File: src/rtl/multicycle_ctrl.sv
// Multi-cycle control FSM for the MIPS datapath: steps each instruction through
// FETCH/DECODE/EXE/MEM/WB, drives datapath selects and strobes, and counts cycles and retirements.
module multicycle_ctrl #(
    parameter int unsigned CNT_W = 32
) (
    input  logic             clk,
    input  logic             reset,
    input  logic [5:0]       opcode,
    input  logic [5:0]       funct,
    input  logic             zero,
    output logic             PCWr,
    output logic             IRWr,
    output logic             RegWr,
    output logic             MemWr,
    output logic             RegDst,
    output logic             jal,
    output logic             ALUSrc,
    output logic [1:0]       EXT,
    output logic             MemtoReg,
    output logic [2:0]       ALUOp,
    output logic [1:0]       NPCOp,
    output logic [2:0]       state,
    output logic [CNT_W-1:0] cycle_cnt,
    output logic [CNT_W-1:0] instr_cnt
);

    localparam logic [2:0] FETCH  = 3'b000;
    localparam logic [2:0] DECODE = 3'b001;
    localparam logic [2:0] EXE    = 3'b010;
    localparam logic [2:0] MEM    = 3'b011;
    localparam logic [2:0] WB     = 3'b100;

    logic [2:0]       state_q, state_d;
    logic [CNT_W-1:0] cycle_cnt_q, instr_cnt_q;

    logic is_addu, is_subu, is_jr, is_ori, is_lw, is_sw, is_beq, is_lui, is_jal, is_unknown;

    always_comb begin
        is_addu    = (opcode == 6'b000000) && (funct == 6'b100001);
        is_subu    = (opcode == 6'b000000) && (funct == 6'b100011);
        is_jr      = (opcode == 6'b000000) && (funct == 6'b001000);
        is_ori     = (opcode == 6'b001101);
        is_lw      = (opcode == 6'b100011);
        is_sw      = (opcode == 6'b101011);
        is_beq     = (opcode == 6'b000100);
        is_lui     = (opcode == 6'b001111);
        is_jal     = (opcode == 6'b000011);
        is_unknown = !(is_addu || is_subu || is_jr || is_ori || is_lw || is_sw ||
                       is_beq || is_lui || is_jal);
    end

    always_comb begin
        state_d = FETCH;
        case (state_q)
            FETCH:   state_d = DECODE;
            DECODE:  state_d = (is_jal || is_jr || is_unknown) ? FETCH : EXE;
            EXE: begin
                if (is_beq)             state_d = FETCH;
                else if (is_lw || is_sw) state_d = MEM;
                else                    state_d = WB;
            end
            MEM:     state_d = is_sw ? FETCH : WB;
            WB:      state_d = FETCH;
            default: state_d = FETCH;
        endcase
    end

    // Strobes are computed raw here and gated by reset below.
    logic pc_wr_raw, ir_wr_raw, reg_wr_raw, mem_wr_raw;

    always_comb begin
        pc_wr_raw  = 1'b0;
        ir_wr_raw  = 1'b0;
        reg_wr_raw = 1'b0;
        mem_wr_raw = 1'b0;
        jal        = 1'b0;
        NPCOp      = 2'b00;
        case (state_q)
            FETCH: begin
                pc_wr_raw = 1'b1;
                ir_wr_raw = 1'b1;
            end
            DECODE: begin
                if (is_jal) begin
                    reg_wr_raw = 1'b1;
                    pc_wr_raw  = 1'b1;
                    jal        = 1'b1;
                    NPCOp      = 2'b10;
                end else if (is_jr) begin
                    pc_wr_raw = 1'b1;
                    NPCOp     = 2'b11;
                end
            end
            EXE: begin
                if (is_beq) begin
                    pc_wr_raw = zero;
                    NPCOp     = 2'b01;
                end
            end
            MEM:     mem_wr_raw = is_sw;
            WB:      reg_wr_raw = 1'b1;
            default: ;
        endcase
    end

    assign PCWr  = pc_wr_raw  & ~reset;
    assign IRWr  = ir_wr_raw  & ~reset;
    assign RegWr = reg_wr_raw & ~reset;
    assign MemWr = mem_wr_raw & ~reset;

    // Selects stay at zero in FETCH and hold per class for the rest of the instruction.
    logic active;
    assign active = (state_q == DECODE) || (state_q == EXE) || (state_q == MEM) ||
                    (state_q == WB);

    always_comb begin
        RegDst   = 1'b0;
        ALUSrc   = 1'b0;
        EXT      = 2'b00;
        MemtoReg = 1'b0;
        ALUOp    = 3'b000;
        if (active) begin
            if (is_addu) begin
                RegDst = 1'b1;
            end else if (is_subu) begin
                RegDst = 1'b1;
                ALUOp  = 3'b001;
            end else if (is_ori) begin
                EXT   = 2'b01;
                ALUOp = 3'b010;
            end else if (is_lui) begin
                EXT   = 2'b10;
                ALUOp = 3'b010;
            end else if (is_lw) begin
                ALUSrc   = 1'b1;
                MemtoReg = 1'b1;
            end else if (is_sw) begin
                ALUSrc = 1'b1;
            end else if (is_beq) begin
                ALUOp = 3'b001;
            end
        end
    end

    always_ff @(posedge clk) begin
        if (reset) begin
            state_q     <= FETCH;
            cycle_cnt_q <= '0;
            instr_cnt_q <= '0;
        end else begin
            state_q     <= state_d;
            cycle_cnt_q <= cycle_cnt_q + CNT_W'(1);
            if ((state_q != FETCH) && (state_d == FETCH)) begin
                instr_cnt_q <= instr_cnt_q + CNT_W'(1);
            end
        end
    end

    assign state     = state_q;
    assign cycle_cnt = cycle_cnt_q;
    assign instr_cnt = instr_cnt_q;

endmodule

File: config.mk
export PLATFORM = asap7
export DESIGN_NAME = multicycle_ctrl
export DESIGN_NICKNAME = d
export VERILOG_FILES = /design/src/rtl/multicycle_ctrl.sv
export SDC_FILE = /design/constraint.sdc
export NUM_CORES = 1
export LEC_CHECK = 0
export ABC_AREA = 0
export BUFFER_PORTS_ARGS = -buffer_cell BUFx2_ASAP7_75t_R
export CAP_MARGIN = 20
export CORE_MARGIN = 2
export CORE_UTILIZATION = 30
export CORNER = TC
export DETAILED_ROUTE_END_ITERATION = 16
export GPL_ROUTABILITY_DRIVEN = 0
export SYNTH_ARGS = -nofsm -noshare
export SYNTH_HDL_FRONTEND = slang
export SYNTH_SLANG_ARGS = --single-unit
File: constraint.sdc
# times in ps, capacitances in fF
create_clock -name clk -period 960 [get_ports clk]
set_clock_uncertainty 15 [all_clocks]
set_input_delay 48 -clock clk [delete_from_list [all_inputs] [get_ports clk]]
set_output_delay 48 -clock clk [all_outputs]
set_load 2 [all_outputs]
==> metrics.cfg, run 1 <==
[global_route]
grt_pass1_vias=3719
gr-total-overflow=0
track_usage=0.0489
grt_max_degree=56
grt_pass1_wl_mm=1.84

[yosys]
synth_nets=435
syn_inst=420
yosysSeqAreaShare=0.384
syn_avg_cell_area_um2=0.121
syn-cell-area_um2=50.9
async_flop_share=0
synthFlopType=DFFHQNx1
yosysWarnings=1
synth_seq_cells=67
ys_types=35

[cells_and_area]
final_cell_mix=BUFx2 (95), INVx1 (77), DFFHQNx1 (67)
diodes=0
multi_input_area_um2=26.3
register_area_um2=19.5
final_nets=523
layout_commonest_cell=BUFx2
area_growth_pct=21.0
drive_gt1_frac=0.339
instances_no_fill=607
nFillCells=840

[clock_tree]
cts_tree=done
ctsResizeCount=0
clockBufferDepth=2
numCtsBuffers=9
clk_latency_ps=64
clk_pin_slew_ps=23
clock-root-buffer=BUFx4
clock-sinks=67
h-tree-depth=3
cts_hold_buf=0
cts_setup_buffers=0

[timing]
relSlewSlack=0.376
rsz0062_at_grt=no
hold_viol=0
setup_tns_ps=0
setup_violations=0
worst_slew_pin_slew_ps=200
maxSlewViolCount=0
hold_slack_ps=12.5
fmax_mhz=2330
finalCritPeriodShare=0.448
fin_crit_ps=430

[floorplan]
io_pins=97
rows=47
die_x_um=17.0
core_area_um2=164
dieArea_um2=290
die_h_um=17.0
start_util=0.309

[routing]
drtAntennaViolNets=0
wire_per_inst_um=1.91
drcViolationCount=0
dr_total_vias=3892
drt_iter0_drc=119
drt-pass1-iter-count=3
wirelength_mm=1.16
vias_per_cell=6.41

[worst_setup_path]
worstPathRequired_ps=897
crit_type=flop to output pin
cp_max_fo=7
worstPathArrival_ps=367
startpoint_type=flop
reg2reg_slack_ps=560
cp-end-kind=output pin
r2r_start=instr_cnt[0]
startpoint=state[1]

[worst_hold_path]
hp-class=input port to flop
hold_start=opcode[4]

[placement]
hpwl_um=894
dp.cells=591
portBuffers=95

[flow_run]
maxCapViolCount=0

[power]
p_leak_uw=0.0579
cellPowerDensity_nw_per_um2=2850
ir_drop_v=0.00109

[run_status]
status=finished clean

[worst max-delay path: stages, from the launching register on]
cell and delay, ps:
DFFHQNx1 78, INVx1 24, OR3x1 43, OR3x1 37, OR5x1 55, NAND2x1 20, OA21x2 24, BUFx2 22
[sequential cells by signal, summed over array words and instances, names as in the netlist]
register and flops:
state 3, cycle_cnt 32, instr_cnt 32
[cells in the mapped netlist (4+ instances only)]
cell	count	area share
DFFHQNx1	67	0.38
OA21x2	9	0.018
AOI221x1	5	0.020
OR2x2	13	0.022
NOR3x1	4	0.013
OR5x1	10	0.023
OR3x1	33	0.057
OR4x1	19	0.038
NOR2x1	18	0.031
AND3x1	34	0.058
BUFx2	16	0.023
OA211x2	10	0.023
NAND2x1	31	0.053
AND2x2	12	0.021
AOI211x1	6	0.021
AO21x1	16	0.028
AOI21x1	4	0.0092
OAI21x1	10	0.023
XNOR2x2	7	0.022
INVx1	78	0.067
[worst paths after layout]
check                  end  depth (start not counted)
max                   PCWr                          7
min               state[0]                          3
max reg2reg  instr_cnt[31]                          6
min reg2reg  instr_cnt[16]                          1
[cell type report]
class | count | area share
timing repair buffer | 96 | 0.114
inverter | 79 | 0.0566
multi-input combinational | 254 | 0.427
sequential | 67 | 0.318
clock buffer | 14 | 0.0363
tie | 1 | 0.000711
clock inverter | 2 | 0.00332
tap | 94 | 0.0445
[power breakdown]
part / switching, µW / internal (µW) / total, µW / leakage [µW]
combinational: 7.62 / 4.40 / 12.1 / 0.0399
sequential: 1.01 / 82.9 / 84.0 / 0.0147
clock: 32.7 / 46.9 / 79.5 / 0.00334
total: 41.3 / 134 / 176 / 0.0579
[per-stage QoR]
stage	setup WS [ps]	instance area (µm²)	total power, µW	util
after detailed placement	559	59.1	99.7	0.359
after CTS	527	61.5	177	0.374
after floorplan	611	50.9	96.7	-
after global routing	516	61.5	181	0.374
after global placement	566	59.1	99.6	0.359
final	530	61.5	176	0.374
[metal layers]
metal / wire length [µm] / vias to the layer above / part of all wire / global-route usage
M1: - / 1587 / - / -
M2: 453 / 2065 / 0.39 / 0.100
M3: 525 / 182 / 0.45 / 0.0942
M4: 118 / 58 / 0.10 / 0.0287
M5: 63 / 0 / 0.054 / 0.0168
M6: 0 / 0 / 0 / 0
M7: 0 / - / 0 / 0
[logic make-up after synthesis]
| group | after synthesis | synth area share |
|---|---|---|
| AO/OA/AOI/OAI | 65 | 0.159 |
| XOR/XNOR | 9 | 0.0287 |
| buffers and inverters | 98 | 0.0986 |
| flip-flops | 67 | 0.384 |
| other | 1 | 0.000860 |
| AND/OR/NAND/NOR | 180 | 0.329 |
Note: power is estimated with default switching activity, not from simulation.
==> run 2, diff against run 1 <==
==> constraint.sdc (replaced) <==
# times in ps, capacitances in fF
create_clock -name clk -period 430 [get_ports clk]
set_clock_uncertainty 15 [all_clocks]
set_input_delay 21.5 -clock clk [delete_from_list [all_inputs] [get_ports clk]]
set_output_delay 21.5 -clock clk [all_outputs]
set_load 2 [all_outputs]
==> run 2 against run 1 <==
  * Die area unchanged
  * Register-to-register slack got worse by 500 ps
  * Final cell count increased by 0.99%
  * Worst setup slack got worse by 500 ps
  * Utilization decreased by 0.20 points
  * Design area decreased by 0.54%
  * Routed wire length decreased by 0.60%
  * Global-route usage decreased by 0.094 points
  * Highest routed layer unchanged
  * Worst hold slack got worse by 7.5 ps
==> metrics.cfg, run 2 (synthesis gave the netlist of run 1 again) <==
[run_status]
status=finished clean

[power]
power.switching_uw=90.2  ; +120%
cellPowerDensity_nw_per_um2=5580  ; +96%
ir_drop_v=0.00247  ; +130%
seq_power_share=0.549  ; +0.071
switching_share=0.264  ; +0.0291
combPwrFrac=0.081  ; +0.012
clock_power_share=0.370  ; -0.083
p_leak_uw=0.0571  ; -1.4%
intPower_uw=251  ; +87%

[worst_setup_path]
worst_path_most_repeated_cell=OR3x1
worstPathArrival_ps=365  ; -2 ps
startpoint=state[1]
crit_family=simple AND/OR/NAND/NOR gates
r2r_start=cycle_cnt[3]
worstPathRequired_ps=394  ; -504 ps
crit_chain=INVx1 -> OR3x1 -> OR3x1 -> OR5x1 -> NAND2x1 -> OA21x2 -> BUFx2
cp_num_buf_inv=2  ; unchanged
slowest_stage=DFFHQNx1
crit_type=flop to output pin
cp-end-kind=output pin
slowest_delay_ps=77  ; about the same
startpoint_type=flop
cp_max_fo=7  ; unchanged

[timing]
fin_crit_ps=401
rsz0062_at_grt=no
setup_violations=0  ; unchanged
maxSlewViolCount=0  ; unchanged
hold_slack_ps=4.99  ; -7.51 ps
hold_viol=0  ; unchanged
fmax_mhz=2490
relSlewSlack=0.481  ; +0.105
finalCritPeriodShare=0.933
worst_slew_pin_slew_ps=166  ; -33.5 ps
setup_tns_ps=0  ; unchanged

[global_route]
grt_max_degree=43  ; -23%
track_usage=0.0480  ; -0.000935
grt_pass1_vias=3758  ; +1.0%
grt_pass1_wl_mm=1.81  ; -1.6%
gr-total-overflow=0  ; unchanged

[floorplan]
rows=47  ; unchanged
dieArea_um2=290  ; unchanged
die_x_um=17.0  ; unchanged
start_util=0.309  ; unchanged
die_h_um=17.0  ; unchanged
core_area_um2=164  ; unchanged
io_pins=97  ; unchanged

[worst_hold_path]
hp-class=input port to flop
hold_start=reset

[routing]
drt-pass1-iter-count=3  ; unchanged
vias_per_cell=6.40  ; -0.16%
drcViolationCount=0  ; unchanged
dr.max_layer_used=M5
drtAntennaViolNets=0  ; unchanged
routed-wl-m3_um=511  ; -2.7%
wire_per_inst_um=1.88  ; -1.6%
drt-m2-wl_um=442  ; -2.4%
wirelength_mm=1.15  ; -0.60%
wl_m4_um=131  ; +11%
dr_total_vias=3924  ; +0.82%
drt_iter0_drc=70  ; -41%

[clock_tree]
cts_setup_buffers=0  ; unchanged
clk_pin_slew_ps=22  ; -2 ps
ctsResizeCount=0  ; unchanged
h-tree-depth=3  ; unchanged
clock-sinks=67  ; unchanged
cts_hold_buf=4  ; +4
clk_latency_ps=63  ; about the same
clock-root-buffer=BUFx4
numCtsBuffers=9  ; unchanged
clockBufferDepth=2  ; unchanged
cts_tree=done

[placement]
hpwl_um=905  ; +1.3%
portBuffers=95  ; unchanged

[cells_and_area]
drive_gt1_frac=0.347  ; +0.00764
area_growth_pct=20.3
layout_commonest_cell=BUFx2
final_cell_mix=BUFx2 (100), INVx1 (77), DFFHQNx1 (67)
final_nets=529  ; +1.1%
diodes=0  ; unchanged

[flow_run]
maxCapViolCount=0  ; unchanged

## run 2: changes by cell type in the layout (fill, tap and decap cells not counted), moves of 2 or more
cell / change
BUFx2: +5
INVx3: +3
BUFx24: -2
BUFx3: +2
BUFx4f: -2
## run 2: final cells by class
class                      instances  area [µm²]
clock buffer                      11        1.20
sequential                        67        19.5
tap                               94        2.74
inverter                          79        3.48
fill                             838         103
timing repair buffer             102        7.48
clock inverter                     5       0.437
tie                                1      0.0437
multi-input combinational        254        26.3
## run 2: routing by layer
metal | global-route usage | up-vias
M3 | 0.0913 | 191
M5 | 0.0154 | 0
M2 | 0.0986 | 2070
M7 | 0 | -
M6 | 0 | 0
M4 | 0.0299 | 64
M1 | - | 1599
## run 2: worst min-delay path, delay by kind of cell
family | cells | cell delay [ps]
AOI/OAI and AO/OA | 1 | 16
buffers and inverters | 2 | 57
## run 2: final timing paths
kind	end	slack, ps	cells after the start
max	PCWr	29	7
min	state[1]	5	3
max reg2reg	cycle_cnt[29]	62	6
min reg2reg	instr_cnt[12]	46	1
## run 2: power by group through the flow
stage,Clock (µW),Sequential (µW),Combinational [µW]
2_1_floorplan,0,195,21.1
3_3_place_gp,0,195,27.2
3_5_place_dp,0,195,27.3
4_1_cts,129,187,28.1
5_1_grt,136,187,29.4
6_report,126,187,27.6
## run 2: through the flow
stage | utilization | setup WS [ps] | total power [µW] | instance area, µm² | cells
final | 0.372 | 28.8 | 341 | 61.2 | 613
after global routing | 0.372 | 12.9 | 352 | 61.2 | 613
after CTS | 0.372 | 26.1 | 345 | 61.2 | 613
after detailed placement | 0.360 | 62.2 | 223 | 59.3 | 593
after global placement | 0.360 | 67.7 | 222 | 59.3 | 593
after floorplan | - | 81.0 | 216 | 50.9 | 420
==> run 3, diff against run 2 <==
--- a/config.mk
+++ b/config.mk
@@ -8,6 +8,7 @@
 export ABC_AREA = 0
 export BUFFER_PORTS_ARGS = -buffer_cell BUFx2_ASAP7_75t_R
 export CAP_MARGIN = 20
+export CORE_ASPECT_RATIO = 0.7
 export CORE_MARGIN = 2
 export CORE_UTILIZATION = 30
 export CORNER = TC
==> run 3 against run 2 <==
  * Design area decreased by 0.17%
  * Worst setup slack improved by 0.41 ps
  * Maximum frequency increased by 0.10%
  * Largest power group unchanged
  * Critical path depth unchanged
  * Highest routed layer unchanged
  * Combinational power about the same
  * Clock power increased by 18%
  * Via count decreased by 0.76%
  * Worst hold slack about the same
  * Critical endpoint unchanged
==> metrics.cfg, run 3 (synthesis gave the netlist of run 1 again) <==
[routing]
drcViolationCount=0  ; unchanged
wirelength_mm=1.17  ; +1.2%
drt-pass1-iter-count=3  ; unchanged
dr_total_vias=3894  ; -0.76%
vias_per_cell=6.53  ; +2.1%
wire_per_inst_um=1.96  ; +4.1%
drtAntennaViolNets=0  ; unchanged
drt_iter0_drc=40  ; -43%

[timing]
finalCritPeriodShare=0.932  ; -0.000957
finalWorstSetupSlack_ps=29.2  ; +0.412 ps
setup_violations=0  ; unchanged
relSlewSlack=0.363  ; -0.118
hold_viol=0  ; unchanged
maxSlewViolCount=0  ; unchanged
fmax_mhz=2500  ; +0.10%
worst_slew_pin_slew_ps=204  ; +37.7 ps
rsz0062_at_grt=no
setup_tns_ps=0  ; unchanged
fin_crit_ps=401  ; -0.412 ps

[worst_setup_path]
reg2reg_slack_ps=63  ; about the same
r2r_end=cycle_cnt[29]
endpoint=PCWr
crit_type=flop to output pin
startpoint_type=flop
worstPathRequired_ps=394  ; about the same
r2r_start=cycle_cnt[3]
cp_max_fo=7  ; unchanged
startpoint=state[1]
cp-end-kind=output pin
worstPathArrival_ps=364  ; about the same
r2r_cells=6  ; unchanged

[floorplan]
start_util=0.312  ; +0.00240
rows=39  ; -17%
dieArea_um2=291  ; +0.57%
die_x_um=19.6  ; +15%
io_pins=97  ; unchanged
core_area_um2=163  ; -0.77%
die_h_um=14.9  ; -12%

[clock_tree]
h-tree-depth=3  ; unchanged
clock-sinks=67  ; unchanged
clockBufferDepth=2  ; unchanged
numCtsBuffers=9  ; unchanged
cts_hold_buf=3  ; -1
cts_tree=done
clk_pin_slew_ps=21  ; about the same
cts_setup_buffers=0  ; unchanged
clk_latency_ps=63  ; about the same
clock-root-buffer=BUFx4
ctsResizeCount=0  ; unchanged

[cells_and_area]
area_growth_pct=20.1
final_nets=528  ; -0.19%
diodes=0  ; unchanged
nFillCells=832  ; -0.72%
instances_no_fill=596  ; -2.8%
multi_input_area_um2=26.3  ; unchanged
register_area_um2=19.5  ; unchanged
drive_gt1_frac=0.346  ; -0.00126
fin_area_um2=61.1  ; -0.17%
layout_commonest_cell=BUFx2
final_cell_mix=BUFx2 (99), INVx1 (77), DFFHQNx1 (67)

[placement]
portBuffers=95  ; unchanged
dp_worst_setup_slack_ps=62.8  ; +0.635 ps
dp.cells=577  ; -2.7%
hpwl_um=903  ; -0.28%
postPlaceCellArea_um2=58.9  ; -0.69%

[global_route]
grt_pass1_wl_mm=1.84  ; +1.6%
track_usage=0.0473  ; -0.000653
gr-total-overflow=0  ; unchanged
grt_pass1_vias=3606  ; -4.0%
grt_max_degree=56  ; +30%

[power]
p_leak_uw=0.0579  ; +1.3%
ir_drop_v=0.00242  ; -2.0%
cellPowerDensity_nw_per_um2=5960  ; +6.8%

[worst_hold_path]
hp-class=input port to flop

[run_status]
status=finished clean

[flow_run]
maxCapViolCount=0  ; unchanged

## run 3: cell types whose count changed in the layout (fill, tap and decap cells not counted), sizes merged
cell,change
BUF,+2
INV,-3
## run 3: worst min-delay path by stage
stage	startpoint	to	slack [ps]	cells past startpoint
floorplan	opcode[4]	state[1]	24	2
global placement	instr_cnt[28]	instr_cnt[28]	47	1
detailed placement	instr_cnt[25]	instr_cnt[25]	47	1
CTS	opcode[4]	state[0]	1	4
global route	opcode[4]	state[0]	3	4
finish	opcode[4]	state[0]	5	4
## run 3: critical path, cell delays in order (launching register included)
cell and delay (ps):
DFFHQNx1 78, INVx1 24, OR3x1 43, OR3x1 36, OR5x1 55, NAND2x1 20, OA21x2 24, BUFx2 22
## run 3: metal layers
metal / wire length (µm) / GRT usage / up-vias
M1: - / - / 1597
M2: 490 / 0.106 / 2051
M3: 494 / 0.0824 / 187
M4: 141 / 0.0330 / 59
M5: 42 / 0.0126 / 0
M6: 0 / 0 / 0
M7: 0 / 0 / -
## run 3: per-stage QoR
stage               total power [µW]  hold slack [ps]  utilization
floorplan                        216             24.1            -
global placement                 223             46.8        0.361
detailed placement               223             46.8        0.361
CTS                              368             1.08        0.374
global route                     374             3.06        0.374
finish                           364             5.02        0.374
## run 3: report_power, final
group          internal (µW)  total (µW)  switching, µW
registers                185         188           2.23
clock network           82.8         149           66.1
logic                   10.5        27.6           17.1
total                    279         364           85.4
## run 3: final cells by class
cell class,count,share of cell area
sequential,67,0.320
clock inverter,2,0.00239
tap,78,0.0372
clock buffer,14,0.0305
tie,1,0.000716
timing repair buffer,101,0.122
multi-input combinational,254,0.430
inverter,79,0.0570
